$ cat src/rtl/io_defs.sv
// io_defs: shared constants for the I/O access sequencer.
//   - I/O addresses of the port A/B registers (ATmega32A map)
//   - operation codes and FSM state encoding
//   - one-hot register select bit positions
//   - bit_modify helper for the SBI/CBI read-modify-write
package io_defs;

    localparam logic [5:0] AddrPinb  = 6'h16;
    localparam logic [5:0] AddrDdrb  = 6'h17;
    localparam logic [5:0] AddrPortb = 6'h18;
    localparam logic [5:0] AddrPina  = 6'h19;
    localparam logic [5:0] AddrDdra  = 6'h1A;
    localparam logic [5:0] AddrPorta = 6'h1B;

    typedef enum logic [1:0] {
        OpIn  = 2'd0,
        OpOut = 2'd1,
        OpSbi = 2'd2,
        OpCbi = 2'd3
    } op_e;

    typedef enum logic [1:0] {
        StIdle,
        StAccess,
        StWrite,
        StDone
    } state_e;

    // Bit positions inside the one-hot register select vector.
    localparam int unsigned NumRegs  = 6;
    localparam int unsigned SelPina  = 0;
    localparam int unsigned SelDdra  = 1;
    localparam int unsigned SelPorta = 2;
    localparam int unsigned SelPinb  = 3;
    localparam int unsigned SelDdrb  = 4;
    localparam int unsigned SelPortb = 5;

    // Set (set=1) or clear (set=0) bit idx of value.
    function automatic logic [7:0] bit_modify(input logic [7:0] value,
                                              input logic [2:0] idx,
                                              input logic       set);
        logic [7:0] mask;
        mask = 8'h01 << idx;
        return set ? (value | mask) : (value & ~mask);
    endfunction

endpackage

$ cat src/rtl/io_addr_decode.sv
// io_addr_decode: combinational I/O address decoder.
// Ports:
//   addr   in  6  I/O address
//   write  in  1  operation writes the register (OUT/SBI/CBI)
//   sel    out 6  one-hot register select (bit positions from io_defs)
//   legal  out 1  address is mapped and, for writes, is a DDRx/PORTx register
module io_addr_decode
    import io_defs::*;
(
    input  logic [5:0]         addr,
    input  logic               write,
    output logic [NumRegs-1:0] sel,
    output logic               legal
);

    always_comb begin
        sel = '0;
        case (addr)
            AddrPina:  sel[SelPina]  = 1'b1;
            AddrDdra:  sel[SelDdra]  = 1'b1;
            AddrPorta: sel[SelPorta] = 1'b1;
            AddrPinb:  sel[SelPinb]  = 1'b1;
            AddrDdrb:  sel[SelDdrb]  = 1'b1;
            AddrPortb: sel[SelPortb] = 1'b1;
            default:   sel = '0;
        endcase
    end

    // PIN registers are read-only.
    assign legal = (|sel) & ~(write & (sel[SelPina] | sel[SelPinb]));

endmodule

$ cat src/rtl/io_access_sequencer.sv
// io_access_sequencer: executes single IN/OUT/SBI/CBI operations against
// the GPIO port A/B registers.
// Ports:
//   clk, clr                 clock, asynchronous active-high reset
//   req, op, io_addr,        operation request and its operands
//   bit_sel, wdata
//   pina_in .. portb_in      current GPIO register values
//   wr_data                  shared write data (0x00 when no enable is high)
//   ddra_we .. portb_we      single-cycle register write enables
//   rdata                    result of the last legal IN
//   busy, done, err          status; err qualifies done
// Every output comes straight from a flop: the next-cycle values are
// computed one state ahead in the next-state logic.
module io_access_sequencer
    import io_defs::*;
(
    input  logic       clk,
    input  logic       clr,
    input  logic       req,
    input  logic [1:0] op,
    input  logic [5:0] io_addr,
    input  logic [2:0] bit_sel,
    input  logic [7:0] wdata,
    input  logic [7:0] pina_in,
    input  logic [7:0] ddra_in,
    input  logic [7:0] porta_in,
    input  logic [7:0] pinb_in,
    input  logic [7:0] ddrb_in,
    input  logic [7:0] portb_in,
    output logic [7:0] wr_data,
    output logic       ddra_we,
    output logic       porta_we,
    output logic       ddrb_we,
    output logic       portb_we,
    output logic [7:0] rdata,
    output logic       busy,
    output logic       done,
    output logic       err
);

    state_e             state_q, state_d;
    op_e                op_q, op_d;
    logic [2:0]         bit_q, bit_d;
    logic [NumRegs-1:0] sel_q, sel_d;
    logic               legal_q, legal_d;
    // wr_data_q doubles as the latched OUT data and as the SBI/CBI temp:
    // it is loaded with the modified read value at the end of ACCESS.
    logic [7:0]         wr_data_q, wr_data_d;
    logic [3:0]         we_q, we_d;     // {ddra, porta, ddrb, portb}
    logic [7:0]         rdata_q, rdata_d;
    logic               busy_q, busy_d;
    logic               done_q, done_d;
    logic               err_q, err_d;

    logic [NumRegs-1:0] dec_sel;
    logic               dec_legal;
    logic [7:0]         read_val;

    // Decode is done once at acceptance; the select and legality are latched.
    io_addr_decode u_decode (
        .addr  (io_addr),
        .write (op != OpIn),
        .sel   (dec_sel),
        .legal (dec_legal)
    );

    always_comb begin
        read_val = 8'h00;
        if (sel_q[SelPina])  read_val = read_val | pina_in;
        if (sel_q[SelDdra])  read_val = read_val | ddra_in;
        if (sel_q[SelPorta]) read_val = read_val | porta_in;
        if (sel_q[SelPinb])  read_val = read_val | pinb_in;
        if (sel_q[SelDdrb])  read_val = read_val | ddrb_in;
        if (sel_q[SelPortb]) read_val = read_val | portb_in;
    end

    always_comb begin
        state_d   = state_q;
        op_d      = op_q;
        bit_d     = bit_q;
        sel_d     = sel_q;
        legal_d   = legal_q;
        wr_data_d = 8'h00;
        we_d      = 4'b0000;
        rdata_d   = rdata_q;

        case (state_q)
            StIdle: begin
                if (req) begin
                    op_d    = op_e'(op);
                    bit_d   = bit_sel;
                    sel_d   = dec_sel;
                    legal_d = dec_legal;
                    state_d = StAccess;
                    // OUT writes during ACCESS, so its enable is loaded now.
                    if ((op == OpOut) && dec_legal) begin
                        we_d      = {dec_sel[SelDdra], dec_sel[SelPorta],
                                     dec_sel[SelDdrb], dec_sel[SelPortb]};
                        wr_data_d = wdata;
                    end
                end
            end
            StAccess: begin
                state_d = StDone;
                unique case (op_q)
                    OpIn: begin
                        if (legal_q) rdata_d = read_val;
                    end
                    OpOut: begin
                    end
                    OpSbi, OpCbi: begin
                        if (legal_q) begin
                            state_d   = StWrite;
                            we_d      = {sel_q[SelDdra], sel_q[SelPorta],
                                         sel_q[SelDdrb], sel_q[SelPortb]};
                            wr_data_d = bit_modify(read_val, bit_q, op_q == OpSbi);
                        end
                    end
                endcase
            end
            StWrite: state_d = StDone;
            StDone:  state_d = StIdle;
            default: state_d = StIdle;
        endcase

        busy_d = (state_d != StIdle);
        done_d = (state_d == StDone);
        err_d  = (state_d == StDone) & ~legal_d;
    end

    always_ff @(posedge clk or posedge clr) begin
        if (clr) begin
            state_q   <= StIdle;
            op_q      <= OpIn;
            bit_q     <= 3'd0;
            sel_q     <= '0;
            legal_q   <= 1'b0;
            wr_data_q <= 8'h00;
            we_q      <= 4'b0000;
            rdata_q   <= 8'h00;
            busy_q    <= 1'b0;
            done_q    <= 1'b0;
            err_q     <= 1'b0;
        end else begin
            state_q   <= state_d;
            op_q      <= op_d;
            bit_q     <= bit_d;
            sel_q     <= sel_d;
            legal_q   <= legal_d;
            wr_data_q <= wr_data_d;
            we_q      <= we_d;
            rdata_q   <= rdata_d;
            busy_q    <= busy_d;
            done_q    <= done_d;
            err_q     <= err_d;
        end
    end

    assign wr_data  = wr_data_q;
    assign ddra_we  = we_q[3];
    assign porta_we = we_q[2];
    assign ddrb_we  = we_q[1];
    assign portb_we = we_q[0];
    assign rdata    = rdata_q;
    assign busy     = busy_q;
    assign done     = done_q;
    assign err      = err_q;

endmodule
$ cat config.mk
export PLATFORM = ihp-sg13g2
export DESIGN_NAME = io_access_sequencer
export DESIGN_NICKNAME = d
export VERILOG_FILES = /design/src/rtl/io_defs.sv /design/src/rtl/io_addr_decode.sv /design/src/rtl/io_access_sequencer.sv
export SDC_FILE = /design/constraint.sdc
export NUM_CORES = 1
export LEC_CHECK = 0
export BUFFER_PORTS_ARGS = -buffer_cell sg13g2_buf_2
export CAP_MARGIN = 20
export CORE_ASPECT_RATIO = 0.7
export CORE_UTILIZATION = 44
export DETAILED_ROUTE_END_ITERATION = 6
export GPL_TIMING_DRIVEN = 1
export PLACE_DENSITY = 0.76
export SLEW_MARGIN = 40
export SYNTH_ARGS = -nofsm -noshare
export SYNTH_HDL_FRONTEND = slang
export SYNTH_HIERARCHICAL = 1
export SYNTH_SLANG_ARGS = --single-unit
$ cat constraint.sdc
create_clock -name clk -period 3.2 [get_ports clk]
set_clock_uncertainty 0.1 [all_clocks]
set_input_delay 0.16 -clock clk [delete_from_list [all_inputs] [get_ports clk]]
set_output_delay 0.16 -clock clk [all_outputs]
set_load 0.1 [all_outputs]
==> results.md, run 1 <==
* # setup viols final at 0
* XOR/XNOR share of the synthesized area at 0%
* RSZ-0062 raised after global routing: no
* Complex-gate fraction of the synthesized area at 15.1%
* Dpl cell area at 0.00429 mm^2
* Worst skew pair latency at 0.22 ns
* Pint at 1.00 mW
* Initial drt markers at 79
* PD cells at 306 mW/mm^2
* CP Launch Type: input pin
* CTS H-Tree Depth at 3
* Clk buf depth at 2
* Min cycle time layout at 1.43 ns
* Non-Filler Instances at 309
* Slew Limit Fails at 0
* N_diodes at 0
* Num tapcells at 0
* Ports at 93
* R2R setup slack at 1.99 ns
* Hold_sp: wdata[6]
* Combinational Power Share at 28.1%
* Switching share of power at 28.1%
* Max Clock Freq at 0.698 GHz
* Core ar. at 0.00755 mm^2
* R2r worst-path depth at 4
* Leakage at 218 nW
* Sequential area share after synthesis at 52.7%
* Critical path depth in cells at 10
* First-pass GRT wire length at 13.0 mm
* Max-cap viol count at 0
* Critical Path Slowest Stage Cell: nor4_1
* Post-place setup slack at 1.54 ns
* Post_cts resized at 0
* Outcome: completed
* Sw Pwr at 0.392 mW
* Fillers at 399
* CP Buf/Inv Count at 2
* Crit-path max cell delay at 0.31 ns
* Largest net degree at the start of global routing at 9
* Cell variety after synth at 27
* Die area at 0.0153 mm^2
* Final Core Density at 60.3%
* Main combinational cell family by area after synthesis: simple AND/OR/NAND/NOR gates
* Placed Cells at 290
* Critical path required time at 3.19 ns
* RD Place Congestion at 0.509
* Post-Syn Area at 0.00344 mm^2
* Measured slew at the worst slew-check pin at 0.364 ns
* Post-route ant nets at 0
* Post-synthesis simple-gate area fraction at 17.2%
* TritonCTS clock tree: built
* Share of layout cells above drive strength 1 at 35.3%
* Synthesis-stage register bit count at 37
* Fin Setup TNS at 0 ns
* Vias per cell at 5.78
* Most common cell after layout, fill and taps aside: buf_2
* Yosys warning total at 4
* Relative slew slack at 85.5%
* Pins over their fanout limit at 0
* Maximum vdd drop at 3.09 mV
* Initial core utilization at 45.6%
* Worst-path clk slew at 0.04 ns
* CTS Sinks at 37
* Yosys top cell by area: dfrbpq_1
* Nets@finish at 378
* Final std cell area, no fill at 0.00455 mm^2
* WP data arrival at 1.42 ns
* DRC viols at 0
* Final period utilization at 44.8%
* Commonest non-fill, non-tap cells in the layout: buf_2 (92), dfrbpq_1 (37), a22oi_1 (28)
* FF-to-FF End: sel_q[5]
* Avg Inst Size Synth at 17.8 um^2
* HP Class: input pin to register
* Top-area cell type share of the netlist area at 52.7%
* Hpwl dp at 6.84 mm
* Clk pwr share at 14.9%
* Crit. End Element: register
* Setup Fix Bufs, Post-CTS at 0
* Die Span Y at 109 um
* Total wire length at 8.41 mm
* Final Hold Viols at 0
* Critical path cell sequence: buf_2 > or2_1 > a21oi_1 > o21ai_1 > a21oi_1 > nand3b_1 > nor4_1 > buf_1 > nand2_1 > o21ai_1
* Buffers on Ports at 92
* Total Power at 1.39 mW
* Mux contribution to synthesized area at 10.5%
* Gate count after technology mapping at 193
* # rows at 19
* Hold_ws at 0.0170 ns
* Hold buffer count at CTS at 6
* CTS root buf: buf_4
* Die width at 141 um
* Area contributors post-synth: dfrbpq_1 (53%), mux2_1 (11%), a22oi_1 (8.8%)
* Register Area at 0.00181 mm^2
* Worst reg2reg path startpoint: state_q[0]
* Syn nets at 263
* Global route overflow at 0
* DR vias at 1,785
* Delay-heaviest family, CP: simple AND/OR/NAND/NOR gates
* Sequential share of power at 57.0%
* CP startpoint: op[0]
* DRT Pass-1 Iters at 4
* CTS Buf Count at 9
* Initial antenna violation count at 0
* Area delta synth->final at 32.3%
* PnR worst setup slack at 1.77 ns
* Vias in the first global route at 1,897
* WL per Instance at 27.2 um
* CP Max Fanout at 8
* Critical path class: input pin to register
* Crit path to: wr_data[6]
* Tot GR Track Use at 7.61%
* Area of the multi-input gates at 0.00148 mm^2
==> metal layers <==
layer   vias to the layer above  routed length [um]  GRT usage (%)
Metal5                        -                   0              0
Metal4                        0                 173              0
Metal3                       28                3970           13.1
Metal2                      806                4270           17.9
Metal1                      951                   -              -
==> flip-flops by register name, indices dropped and copies added, names as in the netlist <==
register	count
sel_q	6
busy	1
state_q	2
err	1
we_q	4
done	1
op_q	2
rdata	8
legal_q	1
bit_q	3
wr_data	8
==> power by group through the flow <==
stage | sequential, mW | clock [mW] | combinational [mW]
after floorplan | 0.896 | 0 | 0.196
after global placement | 0.800 | 0 | 0.381
after detailed placement | 0.803 | 0 | 0.387
after CTS | 0.796 | 0.213 | 0.393
after global routing | 0.802 | 0.234 | 0.422
final | 0.794 | 0.207 | 0.392
==> cells by family (layout without fill, tap and decap cells) <==
kind of cell | count (synthesis) | count (layout)
and+or+nand+nor | 65 | 65
buffers and inverters | 21 | 137
DFF | 37 | 37
AOI/OAI and AO/OA | 50 | 50
muxes | 20 | 20
==> worst min-delay path: stages <==
cell and delay [ns]:
buf_2 0.06, nand2_1 0.04, o21ai_1 0.04
==> layout make-up <==
class	count	share of cell area, %
Multi-Input combinational cell	135	32.4
Clock buffer	9	2.87
Sequential cell	37	39.8
Clock inverter	3	0.359
Inverter	10	1.20
Timing Repair Buffer	115	23.4
==> worst min-delay path by stage <==
stage / endpoint / cells after the start
6_report: wr_data[6] / 3
5_1_grt: bit_q[0] / 2
4_1_cts: wr_data[6] / 3
3_5_place_dp: sel_q[3] / 1
3_3_place_gp: rdata[3] / 2
2_1_floorplan: wr_data[0] / 2
==> cells in the mapped netlist <==
cell      count
dfrbpq_1     37
a22oi_1      28
mux2_1       20
nand2_1      16
nor2_1       13
o21ai_1      11
inv_1        10
nand3_1      10
buf_1         8
a21oi_1       7
nor2b_1       6
a21o_1        4
or2_1         3
and3_1        2
buf_2         2
nand2b_2      2
nor2b_2       2
nor3_1        2
nor4_1        2
and2_1        1
buf_8         1
nand2_2       1
nand2b_1      1
nand3b_1      1
nor3_2        1
nor4_2        1
or2_2         1
Note: power is estimated with default switching activity, not from simulation.
==> run 2, diff against run 1 <==
==> constraint.sdc (replaced) <==
create_clock -name clk -period 1.4 [get_ports clk]
set_clock_uncertainty 0.1 [all_clocks]
set_input_delay 0.07 -clock clk [delete_from_list [all_inputs] [get_ports clk]]
set_output_delay 0.07 -clock clk [all_outputs]
set_load 0.1 [all_outputs]
==> results.md, run 2 (synthesized netlist as in run 1, its figures left out) <==
* Measured slew at the worst slew-check pin at 0.322 ns (was 0.364 ns)
* HP Class: input pin to register (unchanged)
* Post-route ant nets at 0 (unchanged)
* Max-cap viol count at 0 (unchanged)
* Metal3 GRT Util at 13.3% (was 13.1%)
* Initial antenna violation count at 0 (unchanged)
* Nets@finish at 389 (was 378)
* CTS Buf Count at 9 (unchanged)
* Commonest non-fill, non-tap cells in the layout: buf_2 (96), dfrbpq_1 (37), a22oi_1 (28) (was buf_2 (92), dfrbpq_1 (37), a22oi_1 (28))
* CTS root buf: buf_4 (unchanged)
* CP startpoint: op[0] (unchanged)
* PD cells at 681 mW/mm^2 (was 306 mW/mm^2)
* Switching share of power at 28.2% (was 28.1%)
* Worst reg2reg path startpoint: state_q[0] (unchanged)
* CTS Sinks at 37 (unchanged)
* CTS H-Tree Depth at 3 (unchanged)
* TritonCTS clock tree: built (unchanged)
* R2r worst-path depth at 4 (unchanged)
* First-pass GRT wire length at 12.9 mm (was 13.0 mm)
* Critical path depth in cells at 10 (unchanged)
* DR vias at 1,825 (was 1,785)
* Placed Cells at 293 (was 290)
* Fin Setup TNS at 0 ns (unchanged)
* Area delta synth->final at 37.2% (was 32.3%)
* WL per Instance at 26.5 um (was 27.2 um)
* CP Launch Type: input pin (unchanged)
* Pint at 2.31 mW (was 1.00 mW)
* Core ar. at 0.00755 mm^2 (unchanged)
* DRT Pass-1 Iters at 4 (unchanged)
* RSZ-0062 raised after global routing: no (unchanged)
* Crit path to: wr_data[1] (was wr_data[6])
* Sequential share of power at 56.6% (was 57.0%)
* Final Hold Viols at 0 (unchanged)
* Critical path cell sequence: buf_2 > or2_1 > a21oi_1 > o21ai_1 > a21oi_1 > nand3b_1 > nor4_1 > buf_1 > nand2_1 > o21ai_1 (unchanged)
* Die Span Y at 109 um (unchanged)
* Initial drt markers at 79 (unchanged)
* Global route overflow at 0 (unchanged)
* Crit-path max cell delay at 0.23 ns (was 0.31 ns)
* Pins over their fanout limit at 0 (unchanged)
* Metal4 Use GR at 0% (unchanged)
* Hold buffer count at CTS at 15 (was 6)
* Largest net degree at the start of global routing at 9 (unchanged)
* R2R setup slack at 0.25 ns (was 1.99 ns)
* DRC viols at 0 (unchanged)
* Hpwl dp at 6.72 mm (was 6.84 mm)
* Outcome: completed (unchanged)
* # rows at 19 (unchanged)
* Critical path required time at 1.40 ns (was 3.19 ns)
* Vias per cell at 5.70 (was 5.78)
* Final period utilization at 82.4%
* Total wire length at 8.48 mm (was 8.41 mm)
* WP data arrival at 1.15 ns (was 1.42 ns)
* CP Buf/Inv Count at 2 (unchanged)
* Non-Filler Instances at 320 (was 309)
* Leakage at 208 nW (was 218 nW)
* Critical Path Slowest Stage Cell: buf_1 (was nor4_1)
* Clk buf depth at 2 (unchanged)
* Sw Pwr at 0.908 mW (was 0.392 mW)
* Delay-heaviest family, CP: simple AND/OR/NAND/NOR gates (unchanged)
* RD Place Congestion at 0.510 (was 0.509)
* Share of layout cells above drive strength 1 at 35.6% (was 35.3%)
* Setup Fix Bufs, Post-CTS at 0 (unchanged)
* Slew Limit Fails at 0 (unchanged)
* Total Power at 3.22 mW (was 1.39 mW)
* Worst skew pair latency at 0.23 ns (was 0.22 ns)
* Initial core utilization at 45.6% (unchanged)
* Max Clock Freq at 0.867 GHz
* Vias in the first global route at 1,953 (was 1,897)
* Relative slew slack at 87.1% (was 85.5%)
* Crit. End Element: register (unchanged)
* Tot GR Track Use at 7.55% (was 7.61%)
* FF-to-FF End: sel_q[5] (unchanged)
* Ports at 93 (unchanged)
* Worst-path clk slew at 0.04 ns (about the same)
* Post_cts resized at 0 (unchanged)
* # setup viols final at 0 (unchanged)
* Num tapcells at 0 (unchanged)
* Fillers at 395 (was 399)
* Min cycle time layout at 1.15 ns
* Clk pwr share at 14.8% (was 14.9%)
* PnR worst setup slack at 0.246 ns (was 1.77 ns)
* Hold_sp: io_addr[0] (was wdata[6])
* Critical path class: input pin to register (unchanged)
* Die area at 0.0153 mm^2 (unchanged)
* Die width at 141 um (unchanged)
* Most Used Layer, Global Route: Metal2 (unchanged)
* CP Max Fanout at 8 (unchanged)
* Combinational Power Share at 28.5% (was 28.1%)
* Most common cell after layout, fill and taps aside: buf_2 (unchanged)
* Maximum vdd drop at 5.88 mV (was 3.09 mV)
* Metal2 Resource Use GR at 17.3% (was 17.9%)
* N_diodes at 0 (unchanged)
* Buffers on Ports at 92 (unchanged)
* Post-place setup slack at 0.0243 ns (was 1.54 ns)
==> run 2: worst min path at each step <==
stage                 endpoint  cells past startpoint
CTS                   sel_q[3]                      3
floorplan           wr_data[0]                      2
finish                sel_q[3]                      3
detailed placement  wr_data[0]                      3
global route          sel_q[0]                      3
global placement    wr_data[1]                      3
==> run 2: worst register-to-register path, stage by stage (launching register included) <==
cell	delay [ns]
dfrbpq_1	0.22
nor2_1	0.10
nand2_1	0.30
buf_4	0.19
mux2_1	0.13
==> run 2: cell type report <==
class                      count  area, um^2  area share, %
clock inverter                 3        16.3          0.346
multi-input combinational    135        1480           31.2
inverter                      10        54.4           1.15
sequential                    37        1810           38.4
timing repair buffer         126        1230           26.1
clock buffer                   9         131           2.77
==> run 2: stage by stage <==
step	utilization, %	hold WS (ns)	area (um^2)
3_3_place_gp	57.3	0.131	4330
3_5_place_dp	57.3	0.138	4330
4_1_cts	62.5	0.00291	4720
2_1_floorplan	-	0.0656	3440
6_report	62.5	0.0100	4720
5_1_grt	62.5	0.00571	4720
==> run 2: metal layers <==
layer   vias to the layer above  share of wire [%]  routed length (um)
Metal5                        -               0.11                   9
Metal4                        3                1.6                 133
Metal3                       32                 48                4070
Metal2                      818                 50                4270
Metal1                      972                  -                   -
==> run 2: power by group through the flow <==
stage / combinational, mW / sequential (mW) / clock (mW)
final: 0.917 / 1.82 / 0.477
after detailed placement: 0.884 / 1.84 / 0
after floorplan: 0.448 / 2.05 / 0
after global placement: 0.874 / 1.84 / 0
after global routing: 0.986 / 1.84 / 0.538
after CTS: 0.914 / 1.82 / 0.489
==> run 3, diff against run 2 <==
==> constraint.sdc (replaced) <==
create_clock -name clk -period 1.2 [get_ports clk]
set_clock_uncertainty 0.1 [all_clocks]
set_input_delay 0.06 -clock clk [delete_from_list [all_inputs] [get_ports clk]]
set_output_delay 0.06 -clock clk [all_outputs]
set_load 0.1 [all_outputs]
==> results.md, run 3 (synthesized netlist as in run 1, its figures left out) <==
* Max-cap viol count at 0 (unchanged)
* N_diodes at 0 (unchanged)
* Outcome: completed (unchanged)
* Pins over their fanout limit at 0 (unchanged)
* Vias in the first global route at 1,880 (was 1,953)
* Metal4 Routed Length at 236 um (was 133 um)
* Initial core utilization at 45.6% (unchanged)
* Fillers at 371 (was 395)
* Slew Limit Fails at 0 (unchanged)
* Nets@finish at 392 (was 389)
* Placed Cells at 298 (was 293)
* Clk buf depth at 2 (unchanged)
* Total wire length at 8.67 mm (was 8.48 mm)
* Critical path required time at 1.19 ns (was 1.40 ns)
* CTS Buf Count at 9 (unchanged)
* Tot GR Track Use at 7.59% (was 7.55%)
* Die area at 0.0153 mm^2 (unchanged)
* CTS Sinks at 37 (unchanged)
* Non-Filler Instances at 323 (was 320)
* RSZ-0062 raised after global routing: no (unchanged)
* Wl on Metal2 at 4.40 mm (was 4.27 mm)
* Area delta synth->final at 38.0% (was 37.2%)
* Initial drt markers at 60 (was 79)
* DRT Pass-1 Iters at 4 (unchanged)
* CP Max Fanout at 8 (unchanged)
* Max Clock Freq at 0.901 GHz
* HP Class: input pin to register (unchanged)
* Largest net degree at the start of global routing at 9 (unchanged)
* Final period utilization at 92.5%
* CTS root buf: buf_4 (unchanged)
* DR WL Metal3 at 4.04 mm (was 4.07 mm)
* Core ar. at 0.00755 mm^2 (unchanged)
* TritonCTS clock tree: built (unchanged)
* Leakage at 210 nW (was 208 nW)
* WP data arrival at 1.10 ns (was 1.15 ns)
* PD cells at 792 mW/mm^2 (was 681 mW/mm^2)
* DRC viols at 0 (unchanged)
* DR vias at 1,843 (was 1,825)
* Worst-path clk slew at 0.04 ns (about the same)
* Vias per cell at 5.71 (was 5.70)
* Fin Setup TNS at 0 ns (unchanged)
* First-pass GRT wire length at 12.9 mm (about the same)
* Share of layout cells above drive strength 1 at 36.2% (was 35.6%)
* Area of the multi-input gates at 0.00149 mm^2 (was 0.00148 mm^2)
* Die Span Y at 109 um (unchanged)
* Num tapcells at 0 (unchanged)
* Initial antenna violation count at 0 (unchanged)
* Hpwl dp at 6.94 mm (was 6.72 mm)
* # rows at 19 (unchanged)
* Min cycle time layout at 1.11 ns
* WL per Instance at 26.9 um (was 26.5 um)
* Maximum vdd drop at 8.70 mV (was 5.88 mV)
* Critical path class: input pin to register (unchanged)
* Most common cell after layout, fill and taps aside: buf_2 (unchanged)
* Crit. End Element: register (unchanged)
* Relative slew slack at 88.9% (was 87.1%)
* RD Place Congestion at 0.511 (was 0.510)
* Measured slew at the worst slew-check pin at 0.278 ns (was 0.322 ns)
* Register Area at 0.00181 mm^2 (unchanged)
* Worst skew pair latency at 0.22 ns (was 0.23 ns)
* Global route overflow at 0 (unchanged)
* Post-route ant nets at 0 (unchanged)
* Ports at 93 (unchanged)
* Commonest non-fill, non-tap cells in the layout: buf_2 (98), dfrbpq_1 (37), a22oi_1 (28) (was buf_2 (96), dfrbpq_1 (37), a22oi_1 (28))
* Buffers on Ports at 92 (unchanged)
* CP Launch Type: input pin (unchanged)
* Die width at 141 um (unchanged)
* # setup viols final at 0 (unchanged)
* Final Core Density at 62.9% (was 62.5%)
* CTS H-Tree Depth at 3 (unchanged)
* Final Hold Viols at 0 (unchanged)
* Hold_ws at 0.0123 ns (was 0.0100 ns)
-- run 3: cell count changes in the layout (fill, tap and decap cells not counted), sizes merged --
cell	before	now
buf	120	125
dlygate4sd3	15	13
-- run 3: repair_timing --
item | 4_1_cts | 5_1_grt
hold buffers | 13 | 0
endpoints found under the hold margin | 13 | 0
resized for setup | 0 | 1
setup endpoints to repair | 0 | 5
setup buffers | 0 | 0
-- run 3: final timing paths --
kind / from / to / slack [ns] / cells after the start
max: op[1] / wr_data[6] / 0.09 / 8
min reg2reg: rdata[3] / rdata[3] / 0.22 / 2
min: op[0] / op_q[0] / 0.01 / 3
max reg2reg: sel_q[5] / wr_data[3] / 0.12 / 5
max in group asynchronous: clr / rdata[1] / 0.62 / 3
min in group asynchronous: clr / state_q[0] / 0.08 / 2
-- run 3: routing by layer --
metal	up-vias	GRT usage [%]	part of all wire, %
Metal5	-	0	0
Metal1	976	-	-
Metal2	834	17.8	51
Metal4	0	0.419	2.7
Metal3	33	12.7	47
-- run 3: report_power, final --
group | switching (mW) | total (mW) | internal, mW
clock network | 0.281 | 0.563 | 0.282
logic | 0.645 | 1.07 | 0.423
registers | 0.144 | 2.13 | 1.98
-- run 3: worst max-delay path, stage by stage --
cell and delay, ns:
buf_2 0.06, dlygate4sd3_1 0.37, buf_1 0.07, nand3b_1 0.12, nor4_2 0.13, buf_2 0.17, nand2_1 0.08, o21ai_1 0.05
-- run 3: final cells by class --
type,instances,area share [%]
Inverter,10,1.15
Multi-Input combinational cell,135,31.3
Timing Repair Buffer,129,26.3
Clock buffer,9,2.75
Clock inverter,3,0.344
Sequential cell,37,38.2
-- run 3: metrics by stage --
stage | instance area, um^2 | worst slack (ns) | total power [mW]
5_1_grt | 4750 | 0.0307 | 3.92
6_report | 4750 | 0.0905 | 3.76
2_1_floorplan | 3440 | 0.0507 | 2.91
3_5_place_dp | 4380 | -0.113 | 3.18
4_1_cts | 4740 | 0.0297 | 3.76
3_3_place_gp | 4380 | -0.0238 | 3.16
